This design was run with a modified .lib file in place of the original IHP SG13G2 PDK's. Gate delays, capacitances and power were changed (see the excerpt below), so these are not the results of the original IHP SG13G2. The PDK's .lef, .gds and wire RC files are unchanged.

## config.mk

```make
export PLATFORM = ihp-sg13g2
export DESIGN_NAME = alu_pipe
export DESIGN_NICKNAME = d
export VERILOG_FILES = /design/src/rtl/alu_pipe.sv
export SDC_FILE = /design/constraint.sdc
export NUM_CORES = 1
export LEC_CHECK = 0
export ABC_AREA = 1
export BUFFER_PORTS_ARGS = -buffer_cell sg13g2_buf_2
export CORE_UTILIZATION = 39
export DETAILED_ROUTE_END_ITERATION = 10
export GPL_TIMING_DRIVEN = 0
export LIB_FILES = /design/modified/sg13g2_stdcell_typ_1p20V_25C.lib
export PLACE_DENSITY = 0.66
export SYNTH_ARGS = -nofsm -noshare
export SYNTH_HDL_FRONTEND = slang
export SYNTH_SLANG_ARGS = --single-unit
```

## constraint.sdc

```tcl
create_clock -name clk -period 1.5 [get_ports clk]
set_input_delay 0.15 -clock clk [delete_from_list [all_inputs] [get_ports clk]]
set_output_delay 0.15 -clock clk [all_outputs]
set_load 0.02 [all_outputs]
```

## src/rtl/alu_pipe.sv

```systemverilog
// Two-stage pipelined ALU with valid/ready handshakes on both sides.
// Stage 1 registers the operation; stage 2 computes and registers the result and flags.
module alu_pipe #(
    parameter int WIDTH = 8,
    parameter int SHW   = $clog2(WIDTH)
) (
    input  logic             clk,
    input  logic             rst_n,
    input  logic             in_valid,
    output logic             in_ready,
    input  logic [3:0]       ctrl,
    input  logic [WIDTH-1:0] x,
    input  logic [WIDTH-1:0] y,
    output logic             out_valid,
    input  logic             out_ready,
    output logic [WIDTH-1:0] out,
    output logic             carry,
    output logic             zero,
    output logic             err
);

    localparam logic [3:0] OP_ADD = 4'd0;
    localparam logic [3:0] OP_SUB = 4'd1;
    localparam logic [3:0] OP_AND = 4'd2;
    localparam logic [3:0] OP_OR  = 4'd3;
    localparam logic [3:0] OP_NOT = 4'd4;
    localparam logic [3:0] OP_XOR = 4'd5;
    localparam logic [3:0] OP_NOR = 4'd6;
    localparam logic [3:0] OP_SLL = 4'd7;
    localparam logic [3:0] OP_SRL = 4'd8;
    localparam logic [3:0] OP_SRA = 4'd9;
    localparam logic [3:0] OP_RL  = 4'd10;
    localparam logic [3:0] OP_RR  = 4'd11;
    localparam logic [3:0] OP_EQ  = 4'd12;

    logic             s1_valid_reg;
    logic [3:0]       s1_ctrl_reg;
    logic [WIDTH-1:0] s1_x_reg;
    logic [WIDTH-1:0] s1_y_reg;

    logic             s2_valid_reg;
    logic [WIDTH-1:0] out_reg;
    logic             carry_reg;
    logic             zero_reg;
    logic             err_reg;

    logic s2_adv;
    logic s1_adv;
    logic in_fire;

    assign s2_adv   = !s2_valid_reg || out_ready;
    assign s1_adv   = s1_valid_reg && s2_adv;
    assign in_ready = !s1_valid_reg || s1_adv;
    assign in_fire  = in_valid && in_ready;

    // Left shifts and rotates reuse the right-direction barrel by bit-reversing
    // the operand on the way in and the result on the way out.
    logic             sh_left;
    logic             sh_rot;
    logic             sh_fill;
    logic [WIDTH-1:0] x_rev;
    logic [WIDTH-1:0] sh_src;
    logic [WIDTH-1:0] sh_out;
    logic [WIDTH-1:0] sh_rev;
    logic [WIDTH-1:0] sh_result;

    assign sh_left = (s1_ctrl_reg == OP_SLL) || (s1_ctrl_reg == OP_RL);
    assign sh_rot  = (s1_ctrl_reg == OP_RL)  || (s1_ctrl_reg == OP_RR);
    assign sh_fill = (s1_ctrl_reg == OP_SRA) && s1_x_reg[WIDTH-1];

    genvar gi;
    genvar bi;
    generate
        for (gi = 0; gi < WIDTH; gi++) begin : g_rev
            assign x_rev[gi]  = s1_x_reg[WIDTH-1-gi];
            assign sh_rev[gi] = sh_out[WIDTH-1-gi];
        end

        // Stage gi moves data right by 2**gi when amount bit gi is set; bits
        // falling off the bottom either wrap (rotate) or take the fill value.
        for (gi = 0; gi < SHW; gi++) begin : g_sh
            logic [WIDTH-1:0] d_in;
            logic [WIDTH-1:0] d_out;
            if (gi == 0) begin : g_first
                assign d_in = sh_src;
            end else begin : g_chain
                assign d_in = g_sh[gi-1].d_out;
            end
            for (bi = 0; bi < WIDTH; bi++) begin : g_bit
                if (bi + (1 << gi) < WIDTH) begin : g_inside
                    assign d_out[bi] = s1_y_reg[gi] ? d_in[bi + (1 << gi)] : d_in[bi];
                end else begin : g_edge
                    assign d_out[bi] = s1_y_reg[gi]
                                     ? (sh_rot ? d_in[bi + (1 << gi) - WIDTH] : sh_fill)
                                     : d_in[bi];
                end
            end
        end
    endgenerate

    assign sh_src    = sh_left ? x_rev : s1_x_reg;
    assign sh_out    = g_sh[SHW-1].d_out;
    assign sh_result = sh_left ? sh_rev : sh_out;

    logic [WIDTH:0]   sum_ext;
    logic [WIDTH:0]   diff_ext;
    logic [WIDTH-1:0] res_next;
    logic             carry_next;
    logic             zero_next;
    logic             err_next;

    assign sum_ext  = {1'b0, s1_x_reg} + {1'b0, s1_y_reg};
    assign diff_ext = {1'b0, s1_x_reg} - {1'b0, s1_y_reg};

    always_comb begin
        res_next   = '0;
        carry_next = 1'b0;
        err_next   = 1'b0;
        case (s1_ctrl_reg)
            OP_ADD: {carry_next, res_next} = sum_ext;
            OP_SUB: {carry_next, res_next} = diff_ext;
            OP_AND: res_next = s1_x_reg & s1_y_reg;
            OP_OR:  res_next = s1_x_reg | s1_y_reg;
            OP_NOT: res_next = ~s1_x_reg;
            OP_XOR: res_next = s1_x_reg ^ s1_y_reg;
            OP_NOR: res_next = ~(s1_x_reg | s1_y_reg);
            OP_SLL, OP_SRL, OP_SRA, OP_RL, OP_RR: res_next = sh_result;
            OP_EQ:  res_next = {{(WIDTH-1){1'b0}}, (s1_x_reg == s1_y_reg)};
            default: err_next = 1'b1;
        endcase
        zero_next = (res_next == '0);
    end

    always_ff @(posedge clk or negedge rst_n) begin
        if (!rst_n) begin
            s1_valid_reg <= 1'b0;
            s1_ctrl_reg  <= '0;
            s1_x_reg     <= '0;
            s1_y_reg     <= '0;
        end else if (in_fire) begin
            s1_valid_reg <= 1'b1;
            s1_ctrl_reg  <= ctrl;
            s1_x_reg     <= x;
            s1_y_reg     <= y;
        end else if (s1_adv) begin
            s1_valid_reg <= 1'b0;
        end
    end

    // Result and flags change only when a new operation lands in stage 2.
    always_ff @(posedge clk or negedge rst_n) begin
        if (!rst_n) begin
            s2_valid_reg <= 1'b0;
            out_reg      <= '0;
            carry_reg    <= 1'b0;
            zero_reg     <= 1'b0;
            err_reg      <= 1'b0;
        end else if (s2_adv) begin
            s2_valid_reg <= s1_valid_reg;
            if (s1_valid_reg) begin
                out_reg   <= res_next;
                carry_reg <= carry_next;
                zero_reg  <= zero_next;
                err_reg   <= err_next;
            end
        end
    end

    assign out_valid = s2_valid_reg;
    assign out       = out_reg;
    assign carry     = carry_reg;
    assign zero      = zero_reg;
    assign err       = err_reg;

endmodule

```

## ihp-sg13g2_excerpts/config.mk

```make
# Some lines of ihp-sg13g2/config.mk
# The design's config.mk overrides what is set with ?=.
export DONT_USE_CELLS += \
sg13g2_lgcp_1 \
sg13g2_sighold \
sg13g2_slgcp_1 \
sg13g2_dfrbp_2
export IO_PLACER_V ?= Metal2
export IO_PLACER_H ?= Metal3
export MIN_ROUTING_LAYER    ?= Metal2
export MAX_ROUTING_LAYER    ?= Metal5
```

## ihp-sg13g2_excerpts/tech.lef

```lef
# Some lines of ihp-sg13g2/lef/sg13g2_tech.lef
LAYER Metal2
  TYPE ROUTING ;
  DIRECTION VERTICAL ;
  PITCH 0.48 ;
  WIDTH 0.20 ;
END Metal2
LAYER Metal3
  TYPE ROUTING ;
  DIRECTION HORIZONTAL ;
  PITCH 0.42 ;
  WIDTH 0.20 ;
END Metal3
LAYER Metal4
  TYPE ROUTING ;
  DIRECTION VERTICAL ;
  PITCH 0.48 ;
  WIDTH 0.20 ;
END Metal4
LAYER Metal5
  TYPE ROUTING ;
  DIRECTION HORIZONTAL ;
  PITCH 0.42 ;
  WIDTH 0.20 ;
END Metal5
# Some lines of ihp-sg13g2/lef/sg13g2_stdcell.lef
SITE CoreSite
  CLASS CORE ;
  SIZE 0.48 BY 3.78 ;
END CoreSite
```

## ihp-sg13g2_excerpts/setRC.tcl

```tcl
# Some lines of ihp-sg13g2/setRC.tcl
# kohm/um and pF/um, for estimates until the routed wires are extracted.
set_layer_rc -layer Metal2 -resistance 2.53519E-03 -capacitance 1.69121E-04
set_layer_rc -layer Metal3 -resistance 1.54329E-03 -capacitance 1.82832E-04
set_layer_rc -layer Metal4 -resistance 6.31424E-04 -capacitance 1.66454E-04
set_layer_rc -layer Metal5 -resistance 6.84051E-04 -capacitance 8.57431E-05
set_wire_rc -signal -resistance 2.07259E-03 -capacitance 1.73072E-04
set_wire_rc -clock -resistance 2.48603E-03 -capacitance 1.44812E-04
```

## ihp-sg13g2_excerpts/modified/cells.lib

```liberty
/* modified .lib: these are not the original PDK's values */
/* Excerpt of the modified library that the flow read. Cells: for some kinds of gate, the type with
   the most instances after synthesis (run 1). Some cells of the worst setup path after layout (run
   1) are included. Some of that path's arcs have their delay table, with only the index points near
   the path's slews and loads. The other tables are samples, cut to their first index points.
   Everything else is left out. */
/* /design/modified/sg13g2_stdcell_typ_1p20V_25C.lib (modified) */
library (sg13g2_stdcell_typ_1p20V_25C) {
  delay_model : table_lookup;
  capacitive_load_unit (1,pf);
  leakage_power_unit : "1pW";
  time_unit : "1ns";
  voltage_unit : "1V";
  nom_voltage : 1.2;
  power_lut_template (POWER_7x7ds1) {
    variable_1 : input_transition_time;
    variable_2 : total_output_net_capacitance;
  }
  lu_table_template (TIMING_DELAY_7x7ds1) {
    variable_1 : input_net_transition;
    variable_2 : total_output_net_capacitance;
  }
  power_lut_template (passive_POWER_7x1ds1) {
    variable_1 : input_transition_time;
  }
  cell (sg13g2_a21oi_1) {
    area : 9.072;
    cell_leakage_power : 57.2385;
    pin (Y) {
      direction : "output";
      function : "!((A1*A2)+B1)";
      timing () {
        related_pin : "A1";
        timing_sense : negative_unate;
        timing_type : combinational;
        cell_rise (TIMING_DELAY_7x7ds1) {
          index_1 ("0.0186, 0.0966, 0.174");
          index_2 ("0.001, 0.0234");
          values ( \
            "0.0422192, 0.160833", \
            "0.065383, 0.190046", \
            "0.0780629, 0.214607" \
          );
        }
      }
    }
    pin (A1) {
      direction : "input";
      capacitance : 0.00382768;
    }
    pin (A2) {
      direction : "input";
      capacitance : 0.00387285;
    }
    pin (B1) {
      direction : "input";
      capacitance : 0.00365543;
    }
  }
  cell (sg13g2_and2_1) {
    area : 9.072;
    cell_leakage_power : 96.327;
    pin (X) {
      direction : "output";
      function : "(A*B)";
      timing () {
        related_pin : "B";
        timing_sense : positive_unate;
        timing_type : combinational;
        cell_fall (TIMING_DELAY_7x7ds1) {
          index_1 ("0.0186, 0.0966, 0.174");
          index_2 ("0.001, 0.0234, 0.039");
          values ( \
            "0.0350235, 0.06724, 0.0872203", \
            "0.0554986, 0.0883597, 0.108422", \
            "0.0688913, 0.102521, 0.122651" \
          );
        }
      }
    }
    pin (A) {
      direction : "input";
      capacitance : 0.00249171;
    }
    pin (B) {
      direction : "input";
      capacitance : 0.0024854;
    }
  }
  cell (sg13g2_buf_1) {
    area : 7.2576;
    cell_leakage_power : 48.5395;
    pin (X) {
      direction : "output";
      function : "A";
    }
    pin (A) {
      direction : "input";
      capacitance : 0.00262553;
    }
  }
  cell (sg13g2_buf_4) {
    area : 14.5152;
    pin (X) {
      direction : "output";
      function : "A";
      timing () {
        related_pin : "A";
        timing_sense : positive_unate;
        timing_type : combinational;
        cell_rise (TIMING_DELAY_7x7ds1) {
          index_1 ("0.0186, 0.0966");
          index_2 ("0.001, 0.0936");
          values ( \
            "0.0630678, 0.13036", \
            "0.10018, 0.168525" \
          );
        }
      }
    }
    pin (A) {
      direction : "input";
      capacitance : 0.00429449;
    }
  }
  cell (sg13g2_dfrbpq_1) {
    area : 48.9888;
    cell_leakage_power : 255.258;
    pin (Q) {
      direction : "output";
      function : "IQ";
    }
    pin (CLK) {
      direction : "input";
      capacitance : 0.0034344;
      internal_power () {
        rise_power (passive_POWER_7x1ds1) {
          index_1 ("0.0186, 0.0966");
          values ( \
            "0.00927931, 0.00895482" \
          );
        }
      }
    }
    pin (D) {
      direction : "input";
      capacitance : 0.00176033;
    }
    pin (RESET_B) {
      direction : "input";
      capacitance : 0.00630746;
    }
    ff (IQ,IQN) {
      clear : "RESET_B'";
      clocked_on : "CLK";
      next_state : "D";
    }
  }
  cell (sg13g2_dfrbpq_2) {
    area : 50.8032;
    pin (Q) {
      direction : "output";
      function : "IQ";
      timing () {
        related_pin : "CLK";
        timing_sense : non_unate;
        timing_type : rising_edge;
        cell_fall (TIMING_DELAY_7x7ds1) {
          index_1 ("0.0186, 0.0966");
          index_2 ("0.001, 0.0468");
          values ( \
            "0.133437, 0.183335", \
            "0.163498, 0.213339" \
          );
        }
      }
    }
    pin (CLK) {
      direction : "input";
      capacitance : 0.00344603;
    }
    pin (D) {
      direction : "input";
      capacitance : 0.00176487;
    }
    pin (RESET_B) {
      direction : "input";
      capacitance : 0.00636209;
    }
    ff (IQ,IQN) {
      clear : "RESET_B'";
      clocked_on : "CLK";
      next_state : "D";
    }
  }
  cell (sg13g2_inv_1) {
    area : 5.4432;
    cell_leakage_power : 52.2927;
    pin (Y) {
      direction : "output";
      function : "!(A)";
    }
    pin (A) {
      direction : "input";
      capacitance : 0.00372769;
    }
  }
  cell (sg13g2_inv_2) {
    area : 7.2576;
    pin (Y) {
      direction : "output";
      function : "!(A)";
      timing () {
        related_pin : "A";
        timing_sense : negative_unate;
        timing_type : combinational;
        cell_rise (TIMING_DELAY_7x7ds1) {
          index_1 ("0.0186, 0.0966");
          index_2 ("0.001, 0.0468");
          values ( \
            "0.0166301, 0.078401", \
            "0.0313071, 0.117846" \
          );
        }
      }
    }
    pin (A) {
      direction : "input";
      capacitance : 0.00737734;
    }
  }
  cell (sg13g2_mux2_1) {
    area : 18.144;
    cell_leakage_power : 110.853;
    pin (X) {
      direction : "output";
      function : "(!S*A0)+(S*A1)";
      timing () {
        related_pin : "A0";
        timing_sense : positive_unate;
        timing_type : combinational;
        cell_rise (TIMING_DELAY_7x7ds1) {
          index_1 ("0.0186, 0.0966");
          index_2 ("0.001, 0.0234");
          values ( \
            "0.0536561, 0.101618", \
            "0.0777754, 0.125964" \
          );
        }
      }
      internal_power () {
        related_pin : "S";
        rise_power (POWER_7x7ds1) {
          index_1 ("0.0186, 0.0966, 0.174");
          index_2 ("0.001, 0.0234");
          values ( \
            "0.00880447, 0.00917365", \
            "0.00871587, 0.00906633", \
            "0.0086856, 0.00896739" \
          );
        }
      }
    }
    pin (A0) {
      direction : "input";
      capacitance : 0.00372594;
    }
    pin (A1) {
      direction : "input";
      capacitance : 0.00386538;
    }
    pin (S) {
      direction : "input";
      capacitance : 0.00676742;
    }
  }
  cell (sg13g2_nand2_1) {
    area : 7.2576;
    cell_leakage_power : 41.4353;
    pin (Y) {
      direction : "output";
      function : "!(A*B)";
    }
    pin (A) {
      direction : "input";
      capacitance : 0.00372285;
    }
    pin (B) {
      direction : "input";
      capacitance : 0.00384177;
    }
  }
  cell (sg13g2_nand2_2) {
    area : 10.8864;
    pin (Y) {
      direction : "output";
      function : "!(A*B)";
      timing () {
        related_pin : "A";
        timing_sense : negative_unate;
        timing_type : combinational;
        cell_fall (TIMING_DELAY_7x7ds1) {
          index_1 ("0.0186, 0.0966");
          index_2 ("0.001, 0.0468");
          values ( \
            "0.027759, 0.128487", \
            "0.0486642, 0.169885" \
          );
        }
      }
    }
    pin (A) {
      direction : "input";
      capacitance : 0.00721319;
    }
    pin (B) {
      direction : "input";
      capacitance : 0.00736994;
    }
  }
  cell (sg13g2_nor2_1) {
    area : 7.2576;
    cell_leakage_power : 48.0956;
    pin (Y) {
      direction : "output";
      function : "!(A+B)";
      internal_power () {
        related_pin : "B";
        rise_power (POWER_7x7ds1) {
          index_1 ("0.0186, 0.0966, 0.174");
          index_2 ("0.001, 0.0234, 0.039");
          values ( \
            "0.0029629, 0.00351708, 0.00352041", \
            "0.00285225, 0.00318111, 0.00322822", \
            "0.00305664, 0.00315177, 0.00317702" \
          );
        }
      }
    }
    pin (A) {
      direction : "input";
      capacitance : 0.00270621;
    }
    pin (B) {
      direction : "input";
      capacitance : 0.00259796;
    }
  }
  cell (sg13g2_nor3_2) {
    area : 16.3296;
    pin (Y) {
      direction : "output";
      function : "!(A+B+C)";
      timing () {
        related_pin : "B";
        timing_sense : negative_unate;
        timing_type : combinational;
        cell_rise (TIMING_DELAY_7x7ds1) {
          index_1 ("0.0186, 0.0966, 0.174");
          index_2 ("0.001, 0.0468, 0.078");
          values ( \
            "0.0401125, 0.167025, 0.25212", \
            "0.055331, 0.185063, 0.270494", \
            "0.0643591, 0.201298, 0.286893" \
          );
        }
      }
    }
    pin (A) {
      direction : "input";
      capacitance : 0.00512612;
    }
    pin (B) {
      direction : "input";
      capacitance : 0.0051191;
    }
    pin (C) {
      direction : "input";
      capacitance : 0.00495895;
    }
  }
  cell (sg13g2_o21ai_1) {
    area : 9.072;
    cell_leakage_power : 65.8528;
    pin (Y) {
      direction : "output";
      function : "!((A1+A2)*B1)";
      timing () {
        related_pin : "A2";
        timing_sense : negative_unate;
        timing_type : combinational;
        cell_rise (TIMING_DELAY_7x7ds1) {
          index_1 ("0.0186, 0.0966");
          index_2 ("0.001, 0.0234, 0.039");
          values ( \
            "0.03626, 0.134146, 0.200716", \
            "0.0544964, 0.156235, 0.223024" \
          );
        }
      }
    }
    pin (A1) {
      direction : "input";
      capacitance : 0.00313554;
    }
    pin (A2) {
      direction : "input";
      capacitance : 0.00310676;
    }
    pin (B1) {
      direction : "input";
      capacitance : 0.00298496;
    }
  }
}
```

The following results are with the modified .lib, not the original.
* The excerpt's cells in the synthesized netlist (run 1)
Cells by type:
- nor2_1 | number 110, area of all instances 798.3 um2
- inv_1 | number 43, area of all instances 234.1 um2
- dfrbpq_1 | number 33, area of all instances 1616.6 um2
- o21ai_1 | number 29, area of all instances 263.1 um2
- mux2_1 | number 26, area of all instances 471.7 um2
- nand2_1 | number 16, area of all instances 116.1 um2
- nor3_2 | number 10, area of all instances 163.3 um2
- and2_1 | number 10, area of all instances 90.7 um2
- buf_1 | number 8, area of all instances 58.1 um2
- a21oi_1 | number 7, area of all instances 63.5 um2
- inv_2 | number 5, area of all instances 36.3 um2
- nand2_2 | number 1, area of all instances 10.9 um2
- types not in the excerpt (14) | number 136, area of all instances 1442.3 um2
- all cells | number 434, area of all instances 5365.0 um2

* Slew, load and delay along the final worst setup path (run 1)
With extracted wires. A load is pins plus wire; the timer also models wire resistance, so a delay can differ from the table's value at that load.
Launch: path type register to register, launch clock arrival 0.2079 ns
Arc by arc:
- dfrbpq_2 | arc CLK -> Q, edge in and out rise -> fall, input wire delay 0.0000 ns, slew at the input 0.0376 ns, output load 0.0360 pF, cell delay 0.1784 ns
- and2_1 | arc B -> X, edge in and out fall -> fall, input wire delay 0.0007 ns, slew at the input 0.0543 ns, output load 0.0077 pF, cell delay 0.0540 ns
- and2_1 | arc B -> X, edge in and out fall -> fall, input wire delay 0.0001 ns, slew at the input 0.0196 ns, output load 0.0108 pF, cell delay 0.0493 ns
- buf_8 | arc A -> X, edge in and out fall -> fall, input wire delay 0.0001 ns, slew at the input 0.0244 ns, output load 0.0166 pF, cell delay 0.0634 ns
- buf_2 | arc A -> X, edge in and out fall -> fall, input wire delay 0.0003 ns, slew at the input 0.0194 ns, output load 0.0388 pF, cell delay 0.0991 ns
- nor2_2 | arc A -> Y, edge in and out fall -> rise, input wire delay 0.0012 ns, slew at the input 0.0638 ns, output load 0.0108 pF, cell delay 0.0520 ns
- buf_8 | arc A -> X, edge in and out rise -> rise, input wire delay 0.0001 ns, slew at the input 0.0408 ns, output load 0.0616 pF, cell delay 0.0803 ns
- buf_16 | arc A -> X, edge in and out rise -> rise, input wire delay 0.0004 ns, slew at the input 0.0382 ns, output load 0.0212 pF, cell delay 0.0617 ns
- buf_4 | arc A -> X, edge in and out rise -> rise, input wire delay 0.0006 ns, slew at the input 0.0179 ns, output load 0.0364 pF, cell delay 0.0883 ns
- nor2_2 | arc B -> Y, edge in and out rise -> fall, input wire delay 0.0002 ns, slew at the input 0.0455 ns, output load 0.0116 pF, cell delay 0.0265 ns
- nor3_2 | arc C -> Y, edge in and out fall -> rise, input wire delay 0.0001 ns, slew at the input 0.0230 ns, output load 0.0131 pF, cell delay 0.0635 ns
- nor3_2 | arc C -> Y, edge in and out rise -> fall, input wire delay 0.0001 ns, slew at the input 0.0727 ns, output load 0.0086 pF, cell delay 0.0300 ns
- nor3_1 | arc B -> Y, edge in and out fall -> rise, input wire delay 0.0001 ns, slew at the input 0.0323 ns, output load 0.0034 pF, cell delay 0.0600 ns
- nor2_1 | arc A -> Y, edge in and out rise -> fall, input wire delay 0.0000 ns, slew at the input 0.0518 ns, output load 0.0128 pF, cell delay 0.0421 ns
- o21ai_1 | arc A2 -> Y, edge in and out fall -> rise, input wire delay 0.0003 ns, slew at the input 0.0336 ns, output load 0.0036 pF, cell delay 0.0510 ns
- nor2_1 | arc B -> Y, edge in and out rise -> fall, input wire delay 0.0000 ns, slew at the input 0.0470 ns, output load 0.0064 pF, cell delay 0.0275 ns
- nor2b_2 | arc A -> Y, edge in and out fall -> rise, input wire delay 0.0000 ns, slew at the input 0.0195 ns, output load 0.0089 pF, cell delay 0.0337 ns
- nor2b_2 | arc B_N -> Y, edge in and out rise -> rise, input wire delay 0.0001 ns, slew at the input 0.0340 ns, output load 0.0079 pF, cell delay 0.0661 ns
- nand2_2 | arc A -> Y, edge in and out rise -> fall, input wire delay 0.0000 ns, slew at the input 0.0349 ns, output load 0.0061 pF, cell delay 0.0439 ns
- nor3_2 | arc B -> Y, edge in and out fall -> rise, input wire delay 0.0000 ns, slew at the input 0.0329 ns, output load 0.0073 pF, cell delay 0.0603 ns
- nor2b_2 | arc A -> Y, edge in and out rise -> fall, input wire delay 0.0001 ns, slew at the input 0.0522 ns, output load 0.0091 pF, cell delay 0.0250 ns
- inv_2 | arc A -> Y, edge in and out fall -> rise, input wire delay 0.0001 ns, slew at the input 0.0197 ns, output load 0.0020 pF, cell delay 0.0182 ns
At the end point: arrival 1.4867 ns, required time 1.6214 ns, path slack 0.1346 ns

The following results are with the modified .lib, not the original.
==> results.cfg, run 1 <==
[critical_path]
cp-startpoint = s1_ctrl_reg[1]
reg2reg_from = s1_ctrl_reg[1]
crit_end = zero
crit_required_ns = 1.62
reg2reg_to = zero
r2r_slack_ns = 0.13
path_class = register to register
worstPathMaxFanout = 8
worstSetupEndpointType = register
start_kind = register
reg2reg_depth = 21
crit_arrival_ns = 1.49

[clock_network]
cts.path.max_buffers = 2
cts.sinks = 33
cts_tree = built
insertion_delay_ns = 0.21
hold_buffers = 0
cts_root_buf = buf_4
cts_buffers = 9
htree_num_levels = 3
clkTransAtPathRegs_ns = 0.04

[floorplanning]
rows = 30
die_area_um2 = 23200
core_um2 = 13200
tap_cells = 0
die_x_um = 152
die_y_um = 152
initial_core_util_pct = 40.6
ioPinCount = 37

[routing]
drc = 0
viasPerCell = 6.08
drtIter0Drc = 232
drt_wl_total_um = 11500
drt-wirelength-per-cell_um = 23.0
first_pass_iters = 4
ant_nets = 0
num_vias = 3046

[hold_path]
hp-class = input pin to register

[logic_synthesis]
syn_avg_cell_area_um2 = 12.4
ys_seq_elements = 33
synth.cell_area_um2 = 5370
ys.warnings.count = 1
synth_top_area_share_pct = 30.1
synth_nets = 458
synth.distinct_cells = 26
syn_inst = 434
synthTopCellsByArea = dfrbpq_1 (30%), nor2_1 (15%), nor3_1 (9.5%)
netlist.top_cell.by_area = dfrbpq_1
synth-seq-area-share_pct = 30.1

[placed_design]
io_buffers = 36
dp.cells = 485
gp_congestion = 0.477
post-dp-hpwl_um = 9490
postPlaceCellArea_um2 = 5800

[timing]
hold_violations = 0
tightestPinTransition_ns = 0.290
slew_violations = 0
totalNegativeSetupSlack_ns = 0
period_minus_slack_ns = 1.37
drv_fanout = 0
finalSetupViolations = 0
rsz0062_at_grt = no
slew_headroom_pct = 88.4
fmax_mhz = 732
post-route-period-util_pct = 91.0
skew_ns = 0.00237

[cells_and_area]
fin_cells = 501
diodes = 0
areaGrowthSynthToFinish_pct = 11.7
stdcell_area_um2 = 5990
fill_cells = 849
final_layout_size_suffix_gt1_share_pct = 24.8
nets = 520

[run_status]
status = complete, no violations

[global_routing]
grt_pass1_vias = 3044
grt_max_degree = 9
grt_usage_pct = 6.85
antenna_found_initial = 0
grt_pass1_wl_um = 18400
grt-ovfl-total = 0

[run]
cap_violations = 0

[power_and_ir_drop]
p_per_area_nw_per_um2 = 542
p_leak_nw = 394
max-vdd-ir-drop_mv = 6.31
[placed cells by master, fill, tap and decap left out, drive strengths merged]
master / synthesis / routed
a22oi: 5 / 5
nand2: 17 / 17
o21ai: 29 / 29
and2: 10 / 10
nor3: 66 / 66
a21o: 1 / 1
nor2b: 15 / 15
mux2: 26 / 26
nor4: 7 / 7
nand2b: 1 / 1
inv: 50 / 57
nor2: 152 / 152
a21oi: 7 / 7
buf: 12 / 72
nand4: 1 / 1
dfrbpq: 33 / 33
a221oi: 2 / 2
[stage by stage]
step | setup WS [ns] | hold slack, ns | util (%) | power (W)
global placement | 0.318 | 0.226 | 43.0 | 0.00267
finish | 0.135 | 0.0833 | 45.3 | 0.00325
detailed placement | 0.0161 | 0.230 | 43.9 | 0.00272
CTS | 0.00121 | 0.0729 | 45.1 | 0.00325
floorplan | 0.422 | 0.228 | - | 0.00235
global route | 0.00708 | 0.0576 | 45.3 | 0.00347
[timing repair]
| item | CTS | global route |
|---|---|---|
| endpoints found under the setup margin | 0 | 9 |
| setup buffers | 0 | 0 |
| resized for setup | 0 | 9 |
| hold endpoints to repair | 0 | 0 |
[Yosys cell counts (all sizes together)]
| master | n |
|---|---|
| a21oi | 7 |
| nand4 | 1 |
| nor3 | 66 |
| a22oi | 5 |
| nor2 | 152 |
| a21o | 1 |
| o21ai | 29 |
| mux2 | 26 |
| nand2 | 17 |
| dfrbpq | 33 |
| nand2b | 1 |
| nor4 | 7 |
| buf | 12 |
| and2 | 10 |
| a221oi | 2 |
| inv | 50 |
| nor2b | 15 |
[where the power goes]
part / switching (W) / internal (W)
logic: 0.000779 / 0.000651
registers: 0.000103 / 0.00120
clock network: 0.000256 / 0.000261
[worst min path at each step]
stage | startpoint | end | slack, ns | cells past startpoint
final | in_valid | s1_valid_reg | 0.08 | 3
after global routing | x[6] | s1_x_reg[6] | 0.06 | 2
after CTS | in_valid | s1_valid_reg | 0.07 | 3
after detailed placement | carry | carry | 0.23 | 2
after global placement | out[6] | out[6] | 0.23 | 2
after floorplan | rst_n | carry | 0.23 | 0
[area by class of cell]
cell class | count | area (um2) | share of cell area [%]
repair buffers | 51 | 446 | 7.45
multi-input cells | 339 | 3300 | 55.1
clock buffers | 9 | 131 | 2.18
clock inverters | 7 | 38.1 | 0.636
plain buffers | 12 | 160 | 2.66
inverters | 50 | 292 | 4.87
flip-flops and latches | 33 | 1620 | 27.1
[per-layer routing]
metal	routed length, um	GRT usage (%)	part of all wire, %	vias to the layer above
Metal5	51	0	0.44	-
Metal4	469	0.0978	4.1	4
Metal3	5160	11.1	45	95
Metal2	5840	16.9	51	1371
Metal1	-	-	-	1576
[cells by family (layout without fill, tap and decap cells)]
| group | after synthesis | after routing | share of synthesized area [%] |
|---|---|---|---|
| compound gates | 44 | 44 | 7.88 |
| simple gates | 269 | 269 | 44.8 |
| buf+inv | 62 | 129 | 8.42 |
| flops | 33 | 33 | 30.1 |
| mux | 26 | 26 | 8.79 |
[critical path, stage by stage, from the launching register on]
cell and delay [ns]:
dfrbpq_2 0.18, and2_1 0.05, and2_1 0.05, buf_8 0.06
buf_2 0.10, nor2_2 0.05, buf_8 0.08, buf_16 0.06
buf_4 0.09, nor2_2 0.03, nor3_2 0.06, nor3_2 0.03
nor3_1 0.06, nor2_1 0.04, o21ai_1 0.05, nor2_1 0.03
nor2b_2 0.03, nor2b_2 0.07, nand2_2 0.04, nor3_2 0.06
nor2b_2 0.02, inv_2 0.02
Note: power is estimated with default switching activity, not from simulation.
==> run 2, diff against run 1 <==
- RECOVER_POWER: not set -> 100
The following results are with the modified .lib, not the original.
==> run 2 against run 1 <==
Clock skew barely moved. First-iteration DRC count grew 6.9%. Sequential cell count did not move. Register-to-register slack worse by 0.02 ns. Non-clock buffer count is the same. Highest routed layer is now Metal4. Wire length decreased by 0.22%. Worst hold slack about the same. Critical endpoint unchanged. Via count hardly changed. Sequential power barely moved. Combinational power barely moved. Final cell count did not move. Die area unchanged.
==> results.cfg, run 2 (synthesis gave the netlist of run 1 again) <==
[hold_path]
worstHoldStart = in_valid
whs_endpoint = s1_valid_reg
hp-class = input pin to register
hold_depth = 3

[routing]
drt-wirelength-per-cell_um = 22.9
drc = 0
drtIter0Drc = 248
drt_wl_total_um = 11500
first_pass_iters = 4
num_vias = 3043
viasPerCell = 6.07
ant_nets = 0

[global_routing]
antenna_found_initial = 0
grt-ovfl-total = 0
grt_pass1_wl_um = 18400
grt_max_degree = 9
grt_usage_pct = 6.85
grt_pass1_vias = 3044

[clock_network]
clkTransAtPathRegs_ns = 0.04
cts_tree = built
cts_buffers = 9
cts_root_buf = buf_4
hold_buffers = 0
insertion_delay_ns = 0.21
cts.sinks = 33
cts.path.max_buffers = 2
htree_num_levels = 3

[timing]
hold_violations = 0
finalHoldWorstSlack_ns = 0.0835
post-route-period-util_pct = 92.2
drv_fanout = 0
tightestPinTransition_ns = 0.281
skew_ns = 0.00285
period_minus_slack_ns = 1.38
slew_headroom_pct = 88.8
fmax_mhz = 723
finalSetupViolations = 0
slew_violations = 0

[floorplanning]
tap_cells = 0
core_um2 = 13200
initial_core_util_pct = 40.6
die_x_um = 152
die_y_um = 152
ioPinCount = 37
die_area_um2 = 23200
rows = 30

[critical_path]
crit_family = simple AND/OR/NAND/NOR gates
crit_buf_inv = 7
r2r_slack_ns = 0.12
worstPathMaxFanout = 8
start_kind = register
crit_required_ns = 1.62
cp_slowest_stage_delay_ns = 0.18
crit_top_cell = nor2_2
path_class = register to register
crit_slowest_cell = dfrbpq_2
reg2reg_depth = 21
reg2reg_from = s1_ctrl_reg[2]
worstSetupEndpointType = register
crit_arrival_ns = 1.51
crit_chain = inv_4 > nor2_1 > and2_1 > buf_8 > buf_2 > nor2_2 > buf_8 > buf_16 > buf_4 > nor2_2 > nor3_2 > nor3_1 > nor3_1 > nor2_2 > o21ai_1 > o21ai_1 > nor2_1 > nand2_1 > nor3_2 > nor2b_2 > inv_2
reg2reg_to = zero

[placed_design]
io_buffers = 36
gp_congestion = 0.477
post-dp-hpwl_um = 9490
dp.cells = 485
postPlaceCellArea_um2 = 5800

[run_status]
status = complete, no violations

[power_and_ir_drop]
p_leak_nw = 395
max-vdd-ir-drop_mv = 6.28
p_per_area_nw_per_um2 = 540

[cells_and_area]
utilization_pct = 45.0
areaGrowthSynthToFinish_pct = 11.0
layout_commonest_cell = nor2_1
final_layout_size_suffix_gt1_share_pct = 21.4
fin_cells = 501
diodes = 0
final_cell_mix = nor2_1 (112), nor3_1 (56), inv_1 (50)
fill_cells = 861
stdcell_area_um2 = 5950
nets = 520

[run]
cap_violations = 0
[run 2: changes by cell type in the layout (fill, tap and decap cells not counted)]
cell and delta:
nor2_1 +2, nor3_1 +1, nor3_2 -1, buf_2 -14, nor2_2 -2, buf_1 +14
[run 2: final cells by class]
class / count / area, um2 / share of cell area (%)
timing repair buffer: 51 / 421 / 7.07
multi-input combinational: 339 / 3290 / 55.2
clock buffer: 9 / 131 / 2.19
inverter: 50 / 292 / 4.91
clock inverter: 7 / 38.1 / 0.640
buffer: 12 / 160 / 2.68
sequential: 33 / 1620 / 27.3
[run 2: worst max-delay path by stage]
| stage | start | endpoint | cells after the start |
|---|---|---|---|
| after CTS | s1_ctrl_reg[1] | zero | 22 |
| after detailed placement | s1_ctrl_reg[1] | zero | 22 |
| final | s1_ctrl_reg[2] | zero | 21 |
| after global routing | s1_ctrl_reg[2] | zero | 21 |
| after global placement | s1_x_reg[0] | zero | 17 |
| after floorplan | s1_ctrl_reg[2] | zero | 20 |
[run 2: routing by layer]
| metal | wire, um | vias up | track usage, % | part of all wire [%] |
|---|---|---|---|---|
| Metal5 | 0 | - | 0 | 0 |
| Metal4 | 644 | 0 | 0.0978 | 5.6 |
| Metal3 | 5160 | 110 | 11.1 | 45 |
| Metal2 | 5700 | 1360 | 16.9 | 50 |
| Metal1 | - | 1573 | - | - |
[run 2: worst register-to-register path: cells and delay by family, from the launching register on]
| kind | cells | stage delay, ns |
|---|---|---|
| simple gates | 12 | 0.56 |
| flops | 1 | 0.18 |
| compound gates | 2 | 0.12 |
| buf+inv | 7 | 0.44 |
[run 2: power by group]
part | switching, W | internal, W
Combinational | 0.000772 | 0.000623
Clock | 0.000255 | 0.000261
Sequential | 0.000101 | 0.00120
[run 2: stage by stage]
stage / TNS [ns] / setup slack (ns) / total power (W)
2_1_floorplan: 0 / 0.422 / 0.00235
3_3_place_gp: 0 / 0.318 / 0.00267
3_5_place_dp: 0 / 0.0161 / 0.00272
4_1_cts: 0 / 0.00121 / 0.00325
5_1_grt: -0.00804 / -0.00804 / 0.00344
6_report: 0 / 0.117 / 0.00321
[run 2: what timing repair did]
action | 4_1_cts | 5_1_grt
setup endpoints to repair | 0 | 9
hold endpoints to repair | 0 | 0
setup buffers | 0 | 0
resized for setup | 0 | 9
==> run 3, diff against run 2 <==
- CORE_UTILIZATION: 39 -> 29
- PLACE_DENSITY: 0.66 -> 0.54
- clock period: 1.5 -> 1.4 ns (I/O delays scaled with it)
The following results are with the modified .lib, not the original.
==> run 3 against run 2 <==
Maximum frequency rose by 8.3%. Worst setup slack better by 0.0066 ns. Clock-buffer cell count stayed put. Clock skew up 0.0038 ns. Via count shrank 1.8%. Critical path depth shrank 1. Sequential cell count did not move. Critical path type unchanged.
==> results.cfg, run 3 (synthesis gave the netlist of run 1 again) <==
[timing]
tightestPinTransition_ns = 0.286
slew_violations = 0
finalHoldWorstSlack_ns = 0.0710
finalSetupViolations = 0
rsz0062_at_grt = no
post-route-period-util_pct = 91.2
skew_ns = 0.00664
slew_headroom_pct = 88.6
totalNegativeSetupSlack_ns = 0
fmax_mhz = 783
drv_fanout = 0
hold_violations = 0
period_minus_slack_ns = 1.28

[global_routing]
grt_max_degree = 9
grt_pass1_wl_um = 19200
grt_pass1_vias = 3106
grt-ovfl-total = 0
grt_usage_pct = 5.83
antenna_found_initial = 0

[placed_design]
gp_congestion = 0.469
io_buffers = 36
dp.cells = 485
post-dp-hpwl_um = 9980
postPlaceCellArea_um2 = 5800

[power_and_ir_drop]
seqPwrFrac_pct = 40.3
internal-power_w = 0.00223
switchingPower_w = 0.00121
swShare_pct = 35.2
p_per_area_nw_per_um2 = 579
power_frac_comb_pct = 43.4
p_leak_nw = 652
clkPwrFrac_pct = 16.3
max-vdd-ir-drop_mv = 4.14

[routing]
drtIter0Drc = 153
viasPerCell = 5.96
drc = 0
num_vias = 2988
first_pass_iters = 4
drt-wirelength-per-cell_um = 23.8
dr_wl_metal4_um = 447
drt_wl_total_um = 11900
wl_metal3_um = 5620
ant_nets = 0
wl_metal2_um = 5850

[floorplanning]
rows = 35
die_y_um = 171
core_um2 = 17900
die_x_um = 171
die_area_um2 = 29200
initial_core_util_pct = 30.0
tap_cells = 0
ioPinCount = 37

[clock_network]
cts_root_buf = buf_4
cts_buffers = 9
cts_setup_buffers = 0
clkTransAtPathRegs_ns = 0.04
cts.sinks = 33
hold_buffers = 0
cts_tree = built
cts.path.max_buffers = 2
htree_num_levels = 3
insertion_delay_ns = 0.21

[run_status]
status = complete, no violations

[run]
cap_violations = 0

[critical_path]
crit_arrival_ns = 1.39
r2r_slack_ns = 0.12
worstSetupEndpointType = register
start_kind = register
cp_slowest_stage_delay_ns = 0.18
crit_slowest_cell = dfrbpq_2
cp-startpoint = s1_ctrl_reg[1]
crit_end = zero
path_class = register to register
worstPathMaxFanout = 8
reg2reg_to = zero
reg2reg_from = s1_ctrl_reg[1]
crit_chain = and2_1 > and2_1 > buf_8 > buf_2 > nor2_2 > buf_8 > buf_16 > nor2_2 > nor3_2 > nor3_2 > nor3_1 > nor2_1 > o21ai_1 > nor2_1 > nor2b_2 > nor2b_2 > nand2_2 > nor3_2 > nor2b_2 > inv_2
crit_required_ns = 1.52
reg2reg_depth = 20

[cells_and_area]
stdcell_area_um2 = 5950
fin_cells = 501
utilization_pct = 33.3
nets = 520
final_layout_size_suffix_gt1_share_pct = 21.6
areaGrowthSynthToFinish_pct = 11.0
final_cell_mix = nor2_1 (111), nor3_1 (55), inv_1 (50)
diodes = 0
layout_commonest_cell = nor2_1

[hold_path]
hp-class = input pin to register
worstHoldStart = in_valid
[run 3: area by class of cell]
type | instances | area, um2
fill | 1239 | 12000
multi-input combinational | 339 | 3300
sequential | 33 | 1620
timing repair buffer | 51 | 417
inverter | 50 | 288
buffer | 12 | 160
clock buffer | 9 | 131
clock inverter | 7 | 38.1
[run 3: critical path, delay by kind of cell (launching register included)]
family | cells | cell delay, ns
AND/OR/NAND/NOR | 14 | 0.62
buffers and inverters | 5 | 0.32
flip-flops | 1 | 0.18
AO/OA/AOI/OAI | 1 | 0.05
[run 3: worst min-delay path by stage]
stage	cells past startpoint	slack [ns]	to
after global routing	2	0.05	s1_x_reg[2]
after floorplan	0	0.22	carry
after CTS	3	0.06	s1_valid_reg
after global placement	2	0.23	carry
after detailed placement	2	0.23	carry
final	3	0.07	s1_valid_reg
[run 3: layer usage]
| layer | part of all wire (%) | global-route usage [%] | up-vias |
|---|---|---|---|
| Metal4 | 3.8 | 0.0467 | 0 |
| Metal1 | - | - | 1576 |
| Metal2 | 49 | 13.4 | 1318 |
| Metal5 | 0 | 0 | - |
| Metal3 | 47 | 10.2 | 94 |
[run 3: timing repair]
action / in CTS / in global routing
cloned: 0 / 0
endpoints found under the setup margin: 1 / 2
gates resized for setup: 2 / 6
[run 3: metrics by stage]
stage	worst slack, ns	total power (W)
5_1_grt	0.0110	0.00371
6_report	0.123	0.00345
4_1_cts	0.0467	0.00350
3_5_place_dp	-0.0382	0.00293
3_3_place_gp	0.186	0.00288
2_1_floorplan	0.322	0.00251
[run 3: power by group through the flow]
| stage | clock (W) | combinational [W] | sequential, W |
|---|---|---|---|
| final | 0.000562 | 0.00150 | 0.00139 |
| after CTS | 0.000585 | 0.00153 | 0.00139 |
| after global placement | 0 | 0.00148 | 0.00140 |
| after global routing | 0.000623 | 0.00167 | 0.00142 |
| after floorplan | 0 | 0.00107 | 0.00144 |
| after detailed placement | 0 | 0.00152 | 0.00141 |
